This run uses the ASAP7 PDK with modified .lib files. The gates' delay, capacitance and power values were changed, so the results differ from those of the original ASAP7. The other PDK files (.lef, .gds, wire RC) are unchanged.

**src/rtl/mclaurin_pipeline_param.sv**
```systemverilog
// Fully pipelined Horner evaluator of a fixed-point Maclaurin series with per-sample precision,
// valid/ready backpressure, saturating arithmetic and a sticky per-sample overflow flag.
module mclaurin_pipeline_param #(
  parameter int X_W      = 8,
  parameter int X_FRAC   = 6,
  parameter int ACC_W    = 32,
  parameter int ACC_FRAC = 24,
  parameter int TERMS    = 8,
  parameter int N_W      = 3,
  parameter logic [TERMS*ACC_W-1:0] COEFFS = {
    32'h00000D01, 32'h00005B06, 32'h00022222, 32'h000AAAAB,
    32'h002AAAAB, 32'h00800000, 32'h01000000, 32'h01000000
  }
) (
  input  logic             clk,
  input  logic             reset,
  input  logic             in_valid,
  output logic             in_ready,
  input  logic [X_W-1:0]   x,
  input  logic [N_W-1:0]   N,
  output logic             out_valid,
  input  logic             out_ready,
  output logic [ACC_W-1:0] y,
  output logic             overflow
);

  localparam int PW = ACC_W + X_W;
  localparam logic signed [ACC_W-1:0] ACC_MAX = {1'b0, {(ACC_W-1){1'b1}}};
  localparam logic signed [ACC_W-1:0] ACC_MIN = {1'b1, {(ACC_W-1){1'b0}}};

  if (N_W != $clog2(TERMS) || ACC_FRAC >= ACC_W || X_FRAC >= X_W) begin : g_bad_params
    $error("mclaurin_pipeline_param: inconsistent width parameters");
  end

  // Register 0 is the input register; register s+1 holds the result of the stage using c_(TERMS-1-s).
  logic                    vld     [0:TERMS];
  logic signed [ACC_W-1:0] acc     [0:TERMS];
  logic                    ovf     [0:TERMS];
  logic signed [X_W-1:0]   xs      [0:TERMS-1];
  logic [N_W-1:0]          ns      [0:TERMS-1];
  logic signed [ACC_W-1:0] acc_nxt [0:TERMS-1];
  logic                    ovf_nxt [0:TERMS-1];

  logic           stall;
  logic           adv;
  logic [N_W-1:0] n_in;

  assign stall     = vld[TERMS] & ~out_ready;
  assign adv       = ~stall;
  assign in_ready  = ~stall;
  assign out_valid = vld[TERMS];
  assign y         = acc[TERMS];
  assign overflow  = ovf[TERMS];

  // Only reachable when TERMS is not a power of two.
  assign n_in = (int'(N) > TERMS - 1) ? N_W'(TERMS - 1) : N;

  for (genvar s = 0; s < TERMS; s++) begin : g_stage
    localparam int K = TERMS - 1 - s;
    localparam logic [N_W-1:0] KN = N_W'(K);
    localparam logic signed [ACC_W-1:0] CK = COEFFS[K*ACC_W +: ACC_W];

    logic signed [PW-1:0]    prod;
    logic signed [PW-1:0]    prod_sh;
    logic [X_W:0]            hi;
    logic signed [ACC_W-1:0] mid;
    logic signed [ACC_W-1:0] coef;
    logic signed [ACC_W:0]   sum;
    logic                    clamp_mul;
    logic                    clamp_add;

    // Both operands are sign-extended to the full product width so the truncated product is exact.
    always_comb begin
      prod      = $signed({{X_W{acc[s][ACC_W-1]}}, acc[s]}) *
                  $signed({{ACC_W{xs[s][X_W-1]}}, xs[s]});
      prod_sh   = prod >>> X_FRAC;
      hi        = prod_sh[PW-1:ACC_W-1];
      clamp_mul = !((&hi) || !(|hi));
      if (clamp_mul) begin
        mid = prod_sh[PW-1] ? ACC_MIN : ACC_MAX;
      end else begin
        mid = prod_sh[ACC_W-1:0];
      end
      coef      = (KN <= ns[s]) ? CK : '0;
      sum       = {mid[ACC_W-1], mid} + {coef[ACC_W-1], coef};
      clamp_add = sum[ACC_W] != sum[ACC_W-1];
      if (clamp_add) begin
        acc_nxt[s] = sum[ACC_W] ? ACC_MIN : ACC_MAX;
      end else begin
        acc_nxt[s] = sum[ACC_W-1:0];
      end
      ovf_nxt[s] = ovf[s] | clamp_mul | clamp_add;
    end
  end

  // The whole pipe, output register included, moves together; bubbles advance like samples.
  always_ff @(posedge clk or negedge reset) begin
    if (!reset) begin
      for (int s = 0; s <= TERMS; s++) begin
        vld[s] <= 1'b0;
        acc[s] <= '0;
        ovf[s] <= 1'b0;
      end
      for (int s = 0; s < TERMS; s++) begin
        xs[s] <= '0;
        ns[s] <= '0;
      end
    end else if (adv) begin
      vld[0] <= in_valid;
      acc[0] <= '0;
      ovf[0] <= 1'b0;
      xs[0]  <= x;
      ns[0]  <= n_in;
      for (int s = 0; s < TERMS; s++) begin
        vld[s+1] <= vld[s];
        acc[s+1] <= acc_nxt[s];
        ovf[s+1] <= ovf_nxt[s];
      end
      for (int s = 1; s < TERMS; s++) begin
        xs[s] <= xs[s-1];
        ns[s] <= ns[s-1];
      end
    end
  end

endmodule
```
**config.mk**
```make
export PLATFORM = asap7
export DESIGN_NAME = mclaurin_pipeline_param
export DESIGN_NICKNAME = d
export VERILOG_FILES = /design/src/rtl/mclaurin_pipeline_param.sv
export SDC_FILE = /design/constraint.sdc
export NUM_CORES = 2
export LEC_CHECK = 0
export ABC_CLOCK_PERIOD_IN_PS = 1750
export BC_NLDM_LIB_FILES = /design/modified/asap7sc7p5t_AO_RVT_FF_nldm_211120.lib /design/modified/asap7sc7p5t_INVBUF_RVT_FF_nldm_220122.lib /design/modified/asap7sc7p5t_OA_RVT_FF_nldm_211120.lib /design/modified/asap7sc7p5t_SIMPLE_RVT_FF_nldm_211120.lib /design/modified/asap7sc7p5t_SEQ_RVT_FF_nldm_220123.lib
export CAP_MARGIN = 10
export CORE_AREA = 0.5 0.5 42.2 42.4
export CORNER = BC
export DETAILED_ROUTE_END_ITERATION = 10
export DIE_AREA = 0 0 42.7 42.9
export DONT_BUFFER_PORTS = 1
export HOLD_SLACK_MARGIN = 15.0
export PLACE_DENSITY = 0.78
export SLEW_MARGIN = 20
export SYNTH_ARGS = -nofsm -noshare
export SYNTH_HDL_FRONTEND = slang
export SYNTH_SLANG_ARGS = --single-unit
```
**constraint.sdc**
```tcl
# times in ps, capacitances in fF
create_clock -name clk -period 1750 [get_ports clk]
set_clock_uncertainty 10 [all_clocks]
set_input_delay 175 -clock clk [delete_from_list [all_inputs] [get_ports clk]]
set_output_delay 175 -clock clk [all_outputs]
set_load 1 [all_outputs]
```
**asap7_excerpts/config.mk**
```make
# Excerpt of asap7/config.mk
# The design's config.mk overrides what is set with ?=.
export DONT_USE_CELLS          = *x1p*_ASAP7* *xp*_ASAP7*
export DONT_USE_CELLS          += SDF* ICG*
export IO_PLACER_H             ?= M4
export IO_PLACER_V             ?= M5
export PLACE_DENSITY ?= 0.60
export MIN_ROUTING_LAYER       ?= M2
export MIN_CLK_ROUTING_LAYER   ?= M4
export MAX_ROUTING_LAYER       ?= M7
```
**asap7_excerpts/tech.lef**
```lef
# Excerpt of asap7/lef/asap7_tech_1x_201209.lef
LAYER M1
  TYPE ROUTING ;
  DIRECTION VERTICAL ;
  PITCH 0.036 ;
  WIDTH 0.018 ;
END M1
LAYER M2
  TYPE ROUTING ;
  DIRECTION HORIZONTAL ;
  WIDTH 0.018 ;
  PITCH 0.045 0.036 ;
END M2
LAYER M3
  TYPE ROUTING ;
  DIRECTION VERTICAL ;
  PITCH 0.036 ;
  WIDTH 0.018 ;
END M3
LAYER M4
  TYPE ROUTING ;
  DIRECTION HORIZONTAL ;
  PITCH 0.048 ;
  WIDTH 0.024 ;
END M4
LAYER M5
  TYPE ROUTING ;
  DIRECTION VERTICAL ;
  PITCH 0.048 ;
  WIDTH 0.024 ;
END M5
LAYER M6
  TYPE ROUTING ;
  DIRECTION HORIZONTAL ;
  PITCH 0.064 ;
  WIDTH 0.032 ;
END M6
LAYER M7
  TYPE ROUTING ;
  DIRECTION VERTICAL ;
  PITCH 0.064 ;
  WIDTH 0.032 ;
  TYPE ROUTING ;
  DIRECTION VERTICAL ;
END M7
# Excerpt of asap7/lef/asap7sc7p5t_28_R_1x_220121a.lef
SITE asap7sc7p5t
  CLASS CORE ;
  SIZE 0.054 BY 0.270 ;
END asap7sc7p5t
```
**asap7_excerpts/setRC.tcl**
```tcl
# Excerpt of asap7/setRC.tcl
# kohm/um and fF/um, for estimates until the routed wires are extracted.
set_layer_rc -layer M2 -resistance 4.62311E-02 -capacitance 1.84542E-01
set_layer_rc -layer M3 -resistance 3.63251E-02 -capacitance 1.53955E-01
set_layer_rc -layer M4 -resistance 2.03083E-02 -capacitance 1.89434E-01
set_layer_rc -layer M5 -resistance 1.93005E-02 -capacitance 1.71593E-01
set_layer_rc -layer M6 -resistance 1.18619E-02 -capacitance 1.76146E-01
set_layer_rc -layer M7 -resistance 1.25311E-02 -capacitance 1.47030E-01
set_wire_rc -signal -resistance 3.23151E-02 -capacitance 1.73323E-01
set_wire_rc -clock -resistance 5.13971E-02 -capacitance 1.44549E-01
```
**asap7_excerpts/modified/cells.lib**
```liberty
/* Modified .lib (not the original ASAP7 values) */
/* An excerpt, not the whole library; the values are the modified ones that the flow read. It holds,
   for a selection of cell families, the type with the most instances after synthesis. Some cells of
   the worst setup path after layout are included. Delay tables are given for some arcs of that
   path, cut to the rows and columns near its slews and loads. Of an arc's conditions, only those
   that set its delay on the path are kept. The other tables are samples, cut to their first index
   points. All files have the units and conditions of the first. Everything else is left out. */
/* /design/modified/asap7sc7p5t_AO_RVT_FF_nldm_211120.lib (modified) */
library (asap7sc7p5t_AO_RVT_FF_nldm_211120) {
  delay_model : table_lookup;
  capacitive_load_unit (1,ff);
  leakage_power_unit : "1pW";
  time_unit : "1ps";
  voltage_unit : "1V";
  nom_voltage : 0.77;
  lu_table_template (delay_template_7x7_x1) {
    variable_1 : input_net_transition;
    variable_2 : total_output_net_capacitance;
  }
  cell (AO21x1_ASAP7_75t_R) {
    area : 0.08748;
    leakage_power () {
      value : 84.4756;
    }
    pin (Y) {
      direction : output;
      function : "(A1 * A2) + (B)";
      timing () {
        related_pin : "A1";
        timing_sense : positive_unate;
        timing_type : combinational;
        cell_fall (delay_template_7x7_x1) {
          index_1 ("80, 160");
          index_2 ("1.44, 2.88, 5.76");
          values ( \
            "36.888, 41.4215, 49.8725", \
            "47.5611, 52.4138, 60.8459" \
          );
        }
      }
    }
    pin (A1) {
      direction : input;
      capacitance : 0.651008;
    }
    pin (A2) {
      direction : input;
      capacitance : 0.665882;
    }
    pin (B) {
      direction : input;
      capacitance : 0.666186;
    }
  }
}
/* /design/modified/asap7sc7p5t_INVBUF_RVT_FF_nldm_220122.lib (modified) */
library (asap7sc7p5t_INVBUF_RVT_FF_nldm_211120) {
  lu_table_template (delay_template_7x7_x1) {
    variable_1 : input_net_transition;
    variable_2 : total_output_net_capacitance;
  }
  cell (BUFx2_ASAP7_75t_R) {
    area : 0.0729;
    leakage_power () {
      value : 68.7131;
    }
    pin (Y) {
      direction : output;
      function : "A";
    }
    pin (A) {
      direction : input;
      capacitance : 0.657828;
    }
  }
  cell (BUFx3_ASAP7_75t_R) {
    area : 0.08748;
    pin (Y) {
      direction : output;
      function : "A";
      timing () {
        related_pin : "A";
        timing_sense : positive_unate;
        timing_type : combinational;
        cell_fall (delay_template_7x7_x1) {
          index_1 ("20, 40, 80");
          index_2 ("1.44, 2.88, 5.76");
          values ( \
            "26.9976, 29.5701, 33.9136", \
            "34.331, 37.1096, 41.6458", \
            "44.6685, 47.6776, 52.472" \
          );
        }
      }
    }
    pin (A) {
      direction : input;
      capacitance : 0.790605;
    }
  }
  cell (INVx1_ASAP7_75t_R) {
    area : 0.04374;
    leakage_power () {
      value : 21.8529;
    }
    pin (Y) {
      direction : output;
      function : "!A";
      timing () {
        related_pin : "A";
        timing_sense : negative_unate;
        timing_type : combinational;
        cell_rise (delay_template_7x7_x1) {
          index_1 ("20, 40, 80, 160, 320");
          index_2 ("2.88, 5.76, 11.52, 23.04");
          values ( \
            "18.9677, 27.9399, 45.6798, 81.1288", \
            "25.3, 36.1181, 54.1392, 89.7299", \
            "34.056, 48.6199, 70.4383, 106.155", \
            "46.0893, 65.9615, 95.1042, 138.787", \
            "63.3642, 89.5903, 129.435, 187.628" \
          );
        }
      }
    }
    pin (A) {
      direction : input;
      capacitance : 0.758925;
    }
  }
}
/* /design/modified/asap7sc7p5t_OA_RVT_FF_nldm_211120.lib (modified) */
library (asap7sc7p5t_OA_RVT_FF_nldm_211120) {
  lu_table_template (delay_template_7x7_x1) {
    variable_1 : input_net_transition;
    variable_2 : total_output_net_capacitance;
  }
  cell (OA21x2_ASAP7_75t_R) {
    area : 0.10206;
    leakage_power () {
      value : 134.968;
    }
    pin (Y) {
      direction : output;
      function : "(A1 * B) + (A2 * B)";
    }
    pin (A1) {
      direction : input;
      capacitance : 0.822415;
    }
    pin (A2) {
      direction : input;
      capacitance : 0.862492;
    }
    pin (B) {
      direction : input;
      capacitance : 0.846307;
    }
  }
  cell (OAI21x1_ASAP7_75t_R) {
    area : 0.11664;
    pin (Y) {
      direction : output;
      function : "(!A1 * !A2) + (!B)";
      timing () {
        related_pin : "A2";
        timing_sense : negative_unate;
        timing_type : combinational;
        cell_rise (delay_template_7x7_x1) {
          index_1 ("20, 40");
          index_2 ("5.76, 11.52, 23.04");
          values ( \
            "39.909, 64.037, 112.254", \
            "47.5101, 71.7064, 119.983" \
          );
        }
      }
    }
    pin (A1) {
      direction : input;
      capacitance : 1.64815;
    }
    pin (A2) {
      direction : input;
      capacitance : 1.43496;
    }
    pin (B) {
      direction : input;
      capacitance : 1.83392;
    }
  }
}
/* /design/modified/asap7sc7p5t_SIMPLE_RVT_FF_nldm_211120.lib (modified) */
library (asap7sc7p5t_SIMPLE_RVT_FF_nldm_250407) {
  lu_table_template (delay_template_7x7) {
    variable_1 : input_net_transition;
    variable_2 : total_output_net_capacitance;
  }
  power_lut_template (power_template_7x7) {
    variable_1 : input_transition_time;
    variable_2 : total_output_net_capacitance;
  }
  cell (AND2x2_ASAP7_75t_R) {
    area : 0.08748;
    cell_leakage_power : 116.979;
    leakage_power () {
      value : 116.979;
    }
    pin (Y) {
      direction : output;
      function : "(A * B)";
    }
    pin (A) {
      direction : input;
      capacitance : 0.667322;
    }
    pin (B) {
      direction : input;
      capacitance : 0.680873;
    }
  }
  cell (AND2x4_ASAP7_75t_R) {
    area : 0.1458;
    pin (Y) {
      direction : output;
      function : "(A * B)";
      timing () {
        related_pin : "B";
        timing_sense : positive_unate;
        timing_type : combinational;
        cell_fall (delay_template_7x7) {
          index_1 ("20, 40");
          index_2 ("5.76, 11.52");
          values ( \
            "30.1953, 35.8511", \
            "37.2729, 43.0967" \
          );
        }
      }
    }
    pin (A) {
      direction : input;
      capacitance : 1.33138;
    }
    pin (B) {
      direction : input;
      capacitance : 1.28301;
    }
  }
  cell (FAx1_ASAP7_75t_R) {
    area : 0.20412;
    cell_leakage_power : 120.707;
    leakage_power () {
      value : 120.707;
    }
    pin (CON) {
      direction : output;
      function : "(!A * !B) + (!A * !CI) + (!B * !CI)";
      internal_power () {
        related_pin : "CI";
        rise_power (power_template_7x7) {
          index_1 ("5, 10");
          index_2 ("0.72, 1.44, 2.88");
          values ( \
            "0.603262, 0.607417, 0.610477", \
            "0.594384, 0.600899, 0.606526" \
          );
        }
      }
    }
    pin (SN) {
      direction : output;
      function : "(A * B * !CI) + (A * !B * CI) + (!A * B * CI) + (!A * !B * !CI)";
      timing () {
        related_pin : "B";
        timing_sense : positive_unate;
        timing_type : combinational;
        when : "(A * !CI)";
        cell_rise (delay_template_7x7) {
          index_1 ("80, 160");
          index_2 ("0.72, 1.44, 2.88");
          values ( \
            "41.1795, 52.7686, 74.0231", \
            "49.6372, 63.1643, 87.7262" \
          );
        }
      }
    }
    pin (A) {
      direction : input;
      capacitance : 2.53367;
    }
    pin (B) {
      direction : input;
      capacitance : 2.78006;
    }
    pin (CI) {
      direction : input;
      capacitance : 2.0476;
    }
  }
  cell (NAND2x1_ASAP7_75t_R) {
    area : 0.08748;
    cell_leakage_power : 75.2135;
    leakage_power () {
      value : 75.2135;
    }
    pin (Y) {
      direction : output;
      function : "(!A) + (!B)";
      timing () {
        related_pin : "A";
        timing_sense : negative_unate;
        timing_type : combinational;
        cell_rise (delay_template_7x7) {
          index_1 ("5, 10, 20");
          index_2 ("0.72, 1.44");
          values ( \
            "13.5711, 17.0751", \
            "16.4395, 19.9644", \
            "21.515, 25.7091" \
          );
        }
      }
    }
    pin (A) {
      direction : input;
      capacitance : 1.30557;
    }
    pin (B) {
      direction : input;
      capacitance : 1.30747;
    }
  }
  cell (NOR2x1_ASAP7_75t_R) {
    area : 0.08748;
    cell_leakage_power : 58.2586;
    leakage_power () {
      value : 58.2586;
    }
    pin (Y) {
      direction : output;
      function : "(!A * !B)";
      timing () {
        related_pin : "A";
        timing_sense : negative_unate;
        timing_type : combinational;
        cell_fall (delay_template_7x7) {
          index_1 ("40, 80, 160");
          index_2 ("5.76, 11.52, 23.04");
          values ( \
            "35.062, 51.0252, 82.3199", \
            "45.8077, 65.4253, 97.5018", \
            "60.1534, 85.9569, 125.998" \
          );
        }
      }
      internal_power () {
        related_pin : "B";
        rise_power (power_template_7x7) {
          index_1 ("5, 10");
          index_2 ("0.72, 1.44, 2.88");
          values ( \
            "0.827543, 0.846668, 0.862049", \
            "0.80628, 0.82214, 0.843041" \
          );
        }
      }
    }
    pin (A) {
      direction : input;
      capacitance : 1.27464;
    }
    pin (B) {
      direction : input;
      capacitance : 1.2919;
    }
  }
  cell (OR2x2_ASAP7_75t_R) {
    area : 0.08748;
    cell_leakage_power : 145.247;
    leakage_power () {
      value : 145.247;
    }
    pin (Y) {
      direction : output;
      function : "(A) + (B)";
    }
    pin (A) {
      direction : input;
      capacitance : 0.706166;
    }
    pin (B) {
      direction : input;
      capacitance : 0.703612;
    }
  }
  cell (OR3x1_ASAP7_75t_R) {
    area : 0.08748;
    pin (Y) {
      direction : output;
      function : "(A) + (B) + (C)";
      timing () {
        related_pin : "C";
        timing_sense : positive_unate;
        timing_type : combinational;
        cell_fall (delay_template_7x7) {
          index_1 ("10, 20, 40");
          index_2 ("1.44, 2.88, 5.76");
          values ( \
            "24.3585, 28.8296, 36.5855", \
            "26.134, 30.6072, 38.3697", \
            "28.9011, 33.5035, 41.3758" \
          );
        }
      }
    }
    pin (A) {
      direction : input;
      capacitance : 0.804045;
    }
    pin (B) {
      direction : input;
      capacitance : 0.75422;
    }
    pin (C) {
      direction : input;
      capacitance : 0.79491;
    }
  }
  cell (TIEHIx1_ASAP7_75t_R) {
    area : 0.04374;
    cell_leakage_power : 0.778361;
    leakage_power () {
      value : 0.778361;
    }
    pin (H) {
      direction : output;
      function : "1";
    }
  }
  cell (XNOR2x2_ASAP7_75t_R) {
    area : 0.16038;
    cell_leakage_power : 114.23;
    leakage_power () {
      value : 114.23;
    }
    pin (Y) {
      direction : output;
      function : "(A * B) + (!A * !B)";
      timing () {
        related_pin : "A";
        timing_sense : non_unate;
        timing_type : combinational;
        cell_rise (delay_template_7x7) {
          index_1 ("5, 10, 20");
          index_2 ("1.44, 2.88, 5.76");
          values ( \
            "25.9191, 28.7534, 33.8419", \
            "27.3634, 30.2044, 35.2878", \
            "29.8911, 32.7285, 37.825" \
          );
        }
      }
    }
    pin (A) {
      direction : input;
      capacitance : 1.4502;
    }
    pin (B) {
      direction : input;
      capacitance : 1.35922;
    }
  }
}
/* /design/modified/asap7sc7p5t_SEQ_RVT_FF_nldm_220123.lib (modified) */
library (asap7sc7p5t_SEQ_RVT_FF_nldm_220123) {
  lu_table_template (delay_template_7x7) {
    variable_1 : input_net_transition;
    variable_2 : total_output_net_capacitance;
  }
  power_lut_template (passive_power_template_7x1) {
    variable_1 : input_transition_time;
  }
  cell (DFFASRHQNx1_ASAP7_75t_R) {
    area : 0.37908;
    leakage_power () {
      value : 213.552;
    }
    pin (QN) {
      direction : output;
      function : "IQN";
      timing () {
        related_pin : "CLK";
        timing_sense : non_unate;
        timing_type : rising_edge;
        cell_rise (delay_template_7x7) {
          index_1 ("10, 20, 40, 80");
          index_2 ("11.52, 23.04");
          values ( \
            "76.2297, 107.869", \
            "79.0153, 110.655", \
            "83.0538, 114.713", \
            "88.3578, 119.95" \
          );
        }
      }
    }
    pin (CLK) {
      direction : input;
      capacitance : 0.659129;
      internal_power () {
        when : "(!D * !RESETN * !SETN * !QN)";
        rise_power (passive_power_template_7x1) {
          index_1 ("5, 10");
          values ( \
            "0.4014, 0.395592" \
          );
        }
      }
    }
    pin (D) {
      direction : input;
      capacitance : 0.816692;
    }
    pin (RESETN) {
      direction : input;
      capacitance : 1.05181;
    }
    pin (SETN) {
      direction : input;
      capacitance : 1.52544;
    }
    ff (IQN,IQNN) {
      clear : "!SETN";
      clocked_on : "CLK";
      next_state : "!D";
      preset : "!RESETN";
    }
  }
}
```
Results with the modified .lib:
The excerpt's cells in the synthesized netlist
{"lib_cell": "INVx1", "count": 1913, "total_area_um2": 83.675}
{"lib_cell": "NOR2x1", "count": 1255, "total_area_um2": 109.787}
{"lib_cell": "FAx1", "count": 1069, "total_area_um2": 218.204}
{"lib_cell": "BUFx2", "count": 530, "total_area_um2": 38.637}
{"lib_cell": "XNOR2x2", "count": 495, "total_area_um2": 79.388}
{"lib_cell": "AND2x2", "count": 407, "total_area_um2": 35.604}
{"lib_cell": "OR2x2", "count": 406, "total_area_um2": 35.517}
{"lib_cell": "DFFASRHQNx1", "count": 309, "total_area_um2": 117.136}
{"lib_cell": "AO21x1", "count": 301, "total_area_um2": 26.331}
{"lib_cell": "OA21x2", "count": 294, "total_area_um2": 30.006}
{"lib_cell": "NAND2x1", "count": 294, "total_area_um2": 25.719}
{"lib_cell": "OR3x1", "count": 248, "total_area_um2": 21.695}
{"lib_cell": "OAI21x1", "count": 102, "total_area_um2": 11.897}
{"lib_cell": "BUFx3", "count": 19, "total_area_um2": 1.662}
{"lib_cell": "AND2x4", "count": 4, "total_area_um2": 0.583}
{"lib_cell": "TIEHIx1", "count": 1, "total_area_um2": 0.044}
{"lib_cell": "types not in the excerpt (39)", "count": 1433, "total_area_um2": 198.827}
{"lib_cell": "total", "count": 9080, "total_area_um2": 1034.713}

Worst setup path after layout, arc by arc
Loads are pin plus wire capacitance. Wire resistance can move a delay away from a plain table lookup.
{"block": "layout_path_start", "kind": "register -> register", "launch_clk_at_ps": 139.0}
{"lib_cell": "DFFASRHQNx1", "arc": "CLK to QN", "edges": "rise to rise", "wire_delay_in_ps": 0.0, "input_transition_ps": 28.0, "fanout": 17, "output_load_fF": 20.86, "cell_delay_ps": 104.4, "out_arrival_ps": 243.4}
{"lib_cell": "NOR2x1", "arc": "A to Y", "edges": "rise to fall", "wire_delay_in_ps": 3.7, "input_transition_ps": 141.9, "fanout": 3, "output_load_fF": 7.66, "cell_delay_ps": 64.7, "out_arrival_ps": 311.8}
{"lib_cell": "FAx1", "arc": "A to CON", "edges": "fall to rise", "wire_delay_in_ps": 0.5, "input_transition_ps": 82.9, "fanout": 4, "output_load_fF": 5.43, "cell_delay_ps": 59.5, "out_arrival_ps": 371.8}
{"lib_cell": "FAx1", "arc": "CON to SN", "edges": "rise to fall", "wire_delay_in_ps": 0.0, "input_transition_ps": 88.8, "fanout": 2, "output_load_fF": 3.90, "cell_delay_ps": 38.7, "out_arrival_ps": 410.4}
{"lib_cell": "INVx1", "arc": "A to Y", "edges": "fall to rise", "wire_delay_in_ps": 0.2, "input_transition_ps": 86.1, "fanout": 3, "output_load_fF": 7.75, "cell_delay_ps": 57.3, "out_arrival_ps": 467.9}
{"lib_cell": "FAx1", "arc": "B to SN", "edges": "rise to fall", "wire_delay_in_ps": 0.7, "input_transition_ps": 77.4, "fanout": 1, "output_load_fF": 0.94, "cell_delay_ps": 49.1, "out_arrival_ps": 517.7}
{"lib_cell": "INVx1", "arc": "A to Y", "edges": "fall to rise", "wire_delay_in_ps": 0.1, "input_transition_ps": 35.6, "fanout": 5, "output_load_fF": 13.36, "cell_delay_ps": 57.6, "out_arrival_ps": 575.5}
{"lib_cell": "FAx1", "arc": "B to SN", "edges": "rise to rise", "wire_delay_in_ps": 0.6, "input_transition_ps": 101.8, "fanout": 1, "output_load_fF": 1.03, "cell_delay_ps": 48.6, "out_arrival_ps": 624.7}
{"lib_cell": "INVx1", "arc": "A to Y", "edges": "rise to fall", "wire_delay_in_ps": 0.1, "input_transition_ps": 43.3, "fanout": 2, "output_load_fF": 5.49, "cell_delay_ps": 31.8, "out_arrival_ps": 656.6}
{"lib_cell": "FAx1", "arc": "A to CON", "edges": "fall to rise", "wire_delay_in_ps": 0.4, "input_transition_ps": 42.9, "fanout": 12, "output_load_fF": 12.80, "cell_delay_ps": 89.5, "out_arrival_ps": 746.4}
{"lib_cell": "FAx1", "arc": "CON to SN", "edges": "rise to fall", "wire_delay_in_ps": 0.0, "input_transition_ps": 181.0, "fanout": 3, "output_load_fF": 2.76, "cell_delay_ps": 41.6, "out_arrival_ps": 788.0}
{"lib_cell": "BUFx3", "arc": "A to Y", "edges": "fall to fall", "wire_delay_in_ps": 0.4, "input_transition_ps": 65.0, "fanout": 5, "output_load_fF": 5.68, "cell_delay_ps": 48.1, "out_arrival_ps": 836.5}
{"lib_cell": "[11 not listed]"}
{"lib_cell": "AO21x1", "arc": "A1 to Y", "edges": "fall to fall", "wire_delay_in_ps": 2.7, "input_transition_ps": 85.1, "fanout": 3, "output_load_fF": 2.94, "cell_delay_ps": 42.1, "out_arrival_ps": 1296.7}
{"lib_cell": "INVx1", "arc": "A to Y", "edges": "fall to rise", "wire_delay_in_ps": 0.5, "input_transition_ps": 23.0, "fanout": 1, "output_load_fF": 3.05, "cell_delay_ps": 20.3, "out_arrival_ps": 1317.6}
{"lib_cell": "FAx1", "arc": "B to CON", "edges": "rise to fall", "wire_delay_in_ps": 0.3, "input_transition_ps": 27.5, "fanout": 2, "output_load_fF": 2.75, "cell_delay_ps": 28.5, "out_arrival_ps": 1346.4}
{"lib_cell": "AO211x2", "arc": "C to Y", "edges": "fall to fall", "wire_delay_in_ps": 0.0, "input_transition_ps": 47.8, "fanout": 3, "output_load_fF": 4.62, "cell_delay_ps": 35.4, "out_arrival_ps": 1381.9}
{"lib_cell": "OA31x2", "arc": "A3 to Y", "edges": "fall to fall", "wire_delay_in_ps": 0.3, "input_transition_ps": 20.2, "fanout": 3, "output_load_fF": 3.77, "cell_delay_ps": 40.2, "out_arrival_ps": 1422.3}
{"lib_cell": "OA31x2", "arc": "A2 to Y", "edges": "fall to fall", "wire_delay_in_ps": 0.3, "input_transition_ps": 26.6, "fanout": 4, "output_load_fF": 4.32, "cell_delay_ps": 42.5, "out_arrival_ps": 1465.1}
{"lib_cell": "OR4x1", "arc": "D to Y", "edges": "fall to fall", "wire_delay_in_ps": 0.3, "input_transition_ps": 35.5, "fanout": 3, "output_load_fF": 3.71, "cell_delay_ps": 41.3, "out_arrival_ps": 1506.8}
{"lib_cell": "AND2x4", "arc": "B to Y", "edges": "fall to fall", "wire_delay_in_ps": 0.5, "input_transition_ps": 28.0, "fanout": 6, "output_load_fF": 7.39, "cell_delay_ps": 34.1, "out_arrival_ps": 1541.5}
{"lib_cell": "OR3x1", "arc": "C to Y", "edges": "fall to fall", "wire_delay_in_ps": 0.8, "input_transition_ps": 20.5, "fanout": 2, "output_load_fF": 2.98, "cell_delay_ps": 30.9, "out_arrival_ps": 1573.1}
{"lib_cell": "OAI21x1", "arc": "A2 to Y", "edges": "fall to rise", "wire_delay_in_ps": 0.2, "input_transition_ps": 21.9, "fanout": 4, "output_load_fF": 5.91, "cell_delay_ps": 40.7, "out_arrival_ps": 1614.0}
{"lib_cell": "NOR3x1", "arc": "B to Y", "edges": "rise to fall", "wire_delay_in_ps": 0.5, "input_transition_ps": 72.5, "fanout": 17, "output_load_fF": 20.43, "cell_delay_ps": 86.5, "out_arrival_ps": 1701.1}
{"lib_cell": "AOI221x1", "arc": "C to Y", "edges": "fall to rise", "wire_delay_in_ps": 5.3, "input_transition_ps": 142.8, "fanout": 1, "output_load_fF": 1.04, "cell_delay_ps": 32.4, "out_arrival_ps": 1738.7}
{"block": "layout_capture", "arrival_time_ps": 1738.8, "required_ps": 1850.4, "slack_ps": 111.6}

Results with the modified .lib:
==> flow_metrics.tcl <==
set metrics [dict create \
    run_status "complete, no violations" \
    htree_levels 1 \
    core_um2 1740 \
    first_iter_violations 1853 \
    clk-insertion-delay-late_ps 139 \
    ys_top_cells_by_count "INVx1, NOR2x1, FAx1" \
    clock_path_buffers 3 \
    finalHoldViolations 0 \
    io_pins 50 \
    cp_max_fo 17 \
    netlist.area_leader.share 0.211 \
    avgSynthCellArea_um2 0.114 \
    fin_crit_sh 0.936 \
    post-route-util 0.595 \
    ys_seq_area_frac 0.113 \
    synth_warnings 1 \
    drt_wl_total_mm 20.2 \
    hold_buffers 5 \
    rsz0062_at_grt "no" \
    place_area_um2 1020 \
    routedWlPerCell_um 2.16 \
    yosys_most_used_dff "DFFASRHQNx1" \
    synth_area_um2 1030 \
    root_buffer "BUFx8" \
    vias 69900 \
    vias_per_cell 7.49 \
    wl_m3_mm 11.6 \
    cp_slowest_cell "FAx1" \
    yosysMostFrequentCell "INVx1" \
    synth_fa_ha_area_frac 0.237 \
    clock-sinks 309 \
    area_growth_pct 0.190 \
    nNetsFinal 10000 \
    drive_gt1_frac 0.273 \
    drc 0 \
    grt_max_degree 142 \
    synth_seq_cells 309 \
    synthXorXnorAreaFrac 0.118 \
    final_antenna_net_count 0 \
    start_util 0.594 \
    tritoncts "built" \
    relSlewSlack 0.213 \
    syn_inst 9080 \
    finalSetupTns_ps 0 \
    antenna_cells 0 \
    grt_pass1_vias 68000 \
    die_area_um2 1830 \
    required_ps 1850 \
    slew_viol_final 0 \
    synth_top_area_cell "FAx1" \
    synth_comb_area_leader "simple AND/OR/NAND/NOR gates" \
    fin_area_um2 1040 \
    synth_area_leaders "FAx1, DFFASRHQNx1, NOR2x1" \
    clkSlewWorstSetupHoldPaths_ps 28 \
    endpoint_kind "flip-flop" \
    dieWidth_um 42.7 \
    grt_pass1_wl_mm 33.2 \
    cts_setup_buffers 0 \
    die_h_um 42.9 \
    wl_m2_mm 6.22 \
    synth-simple-area-share 0.253 \
    globalplace.congestion 0.623 \
    synth_compound_area_frac 0.155 \
    async_flop_share 1.00 \
    rows 155 \
    track_usage 0.134 \
    ys_types 55 \
    cap_viol_max_count 0 \
    crit_path_max_incr_delay_ps 131 \
    hold_path.class "reg2reg" \
    crit_path_start_kind "flip-flop" \
    routed-wl-m4_mm 1.85 \
    max_freq_mhz 610 \
    grt-ovfl-total 0 \
    setup_viol 0 \
    drt-pass1-iter-count 4 \
    cts_inserted_buffers 21 \
    crit_arrival_ps 1739 \
    dp_hpwl_mm 16.5 \
    worst_pin_slew_ps 252 \
    port_buffers 0 \
    final.min_clock_period_ps 1638 \
    path_class "reg2reg" \
]
==> worst max-delay path, delay by kind of cell, from the launching register on <==
kind / cells / cell delay [ps]
xor+xnor: 1 / 44
compound gates: 9 / 350
simple gates: 10 / 461
fa+ha+maj: 5 / 355
buf+inv: 7 / 263
flops: 1 / 104
==> layout make-up <==
cell class / count / area [um2]
multi-input combinational: 6284 / 790
fill: 8846 / 706
tie: 309 / 13.5
clock buffer: 26 / 6.71
sequential: 309 / 117
clock inverter: 12 / 3.08
timing repair buffer: 87 / 10.9
inverter: 1914 / 83.8
tap: 388 / 11.3
==> flip-flops by register name, indices dropped and copies added (netlist names) <==
signal     cells
acc          177
vld            8
y             32
ovf            5
ns            21
out_valid      1
xs            64
overflow       1
==> per-layer routing <==
metal / up-vias / global-route usage / part of all wire
M4: 243 / 0.0117 / 0.092
M6: 0 / 0 / 0
M1: 24800 / - / -
M3: 4234 / 0.321 / 0.58
M7: - / 0 / 0
M2: 40500 / 0.294 / 0.31
M5: 0 / 0.0192 / 0.023
==> worst paths after layout <==
kind / start / endpoint / slack (ps) / cells after the start
min: ns[15] / ns[12] / 28 / 1
min reg2reg: ns[15] / ns[12] / 28 / 1
max reg2reg: acc[222] / acc[169] / 112 / 32
min in group asynchronous: reset / y[10] / 49 / 1
max in group asynchronous: reset / xs[46] / 1404 / 4
max: acc[222] / acc[169] / 112 / 32
==> cell usage in the layout (no fill, tap or decap), types with 266 or more instances in the layout <==
master / netlist / final
AND2x2: 407 / 407
AO21x1: 301 / 301
DFFASRHQNx1: 309 / 309
FAx1: 1069 / 1069
INVx1: 1913 / 1912
NAND2x1: 294 / 294
NOR2x1: 1255 / 1254
OA21x2: 294 / 294
OR2x2: 406 / 406
TIEHIx1: 1 / 309
XNOR2x2: 495 / 495
XOR2x2: 266 / 266
==> kinds of logic after synthesis <==
family          Yosys count
buf+inv                2486
other cells               1
simple gates           2921
compound gates         1324
flops                   309
xor+xnor                761
fa+ha+maj              1278
==> through the flow <==
stage / hold slack, ps / instances / worst slack [ps]
2_1_floorplan: 30.0 / 9388 / 315
3_3_place_gp: 32.1 / 9269 / 151
3_5_place_dp: 32.2 / 9275 / 147
4_1_cts: 15.0 / 9318 / 125
5_1_grt: 23.7 / 9329 / 61.7
6_report: 27.5 / 9329 / 112
Power is not shown: default switching activity piles up to over one toggle a cycle in this logic, so the estimate is an artifact.
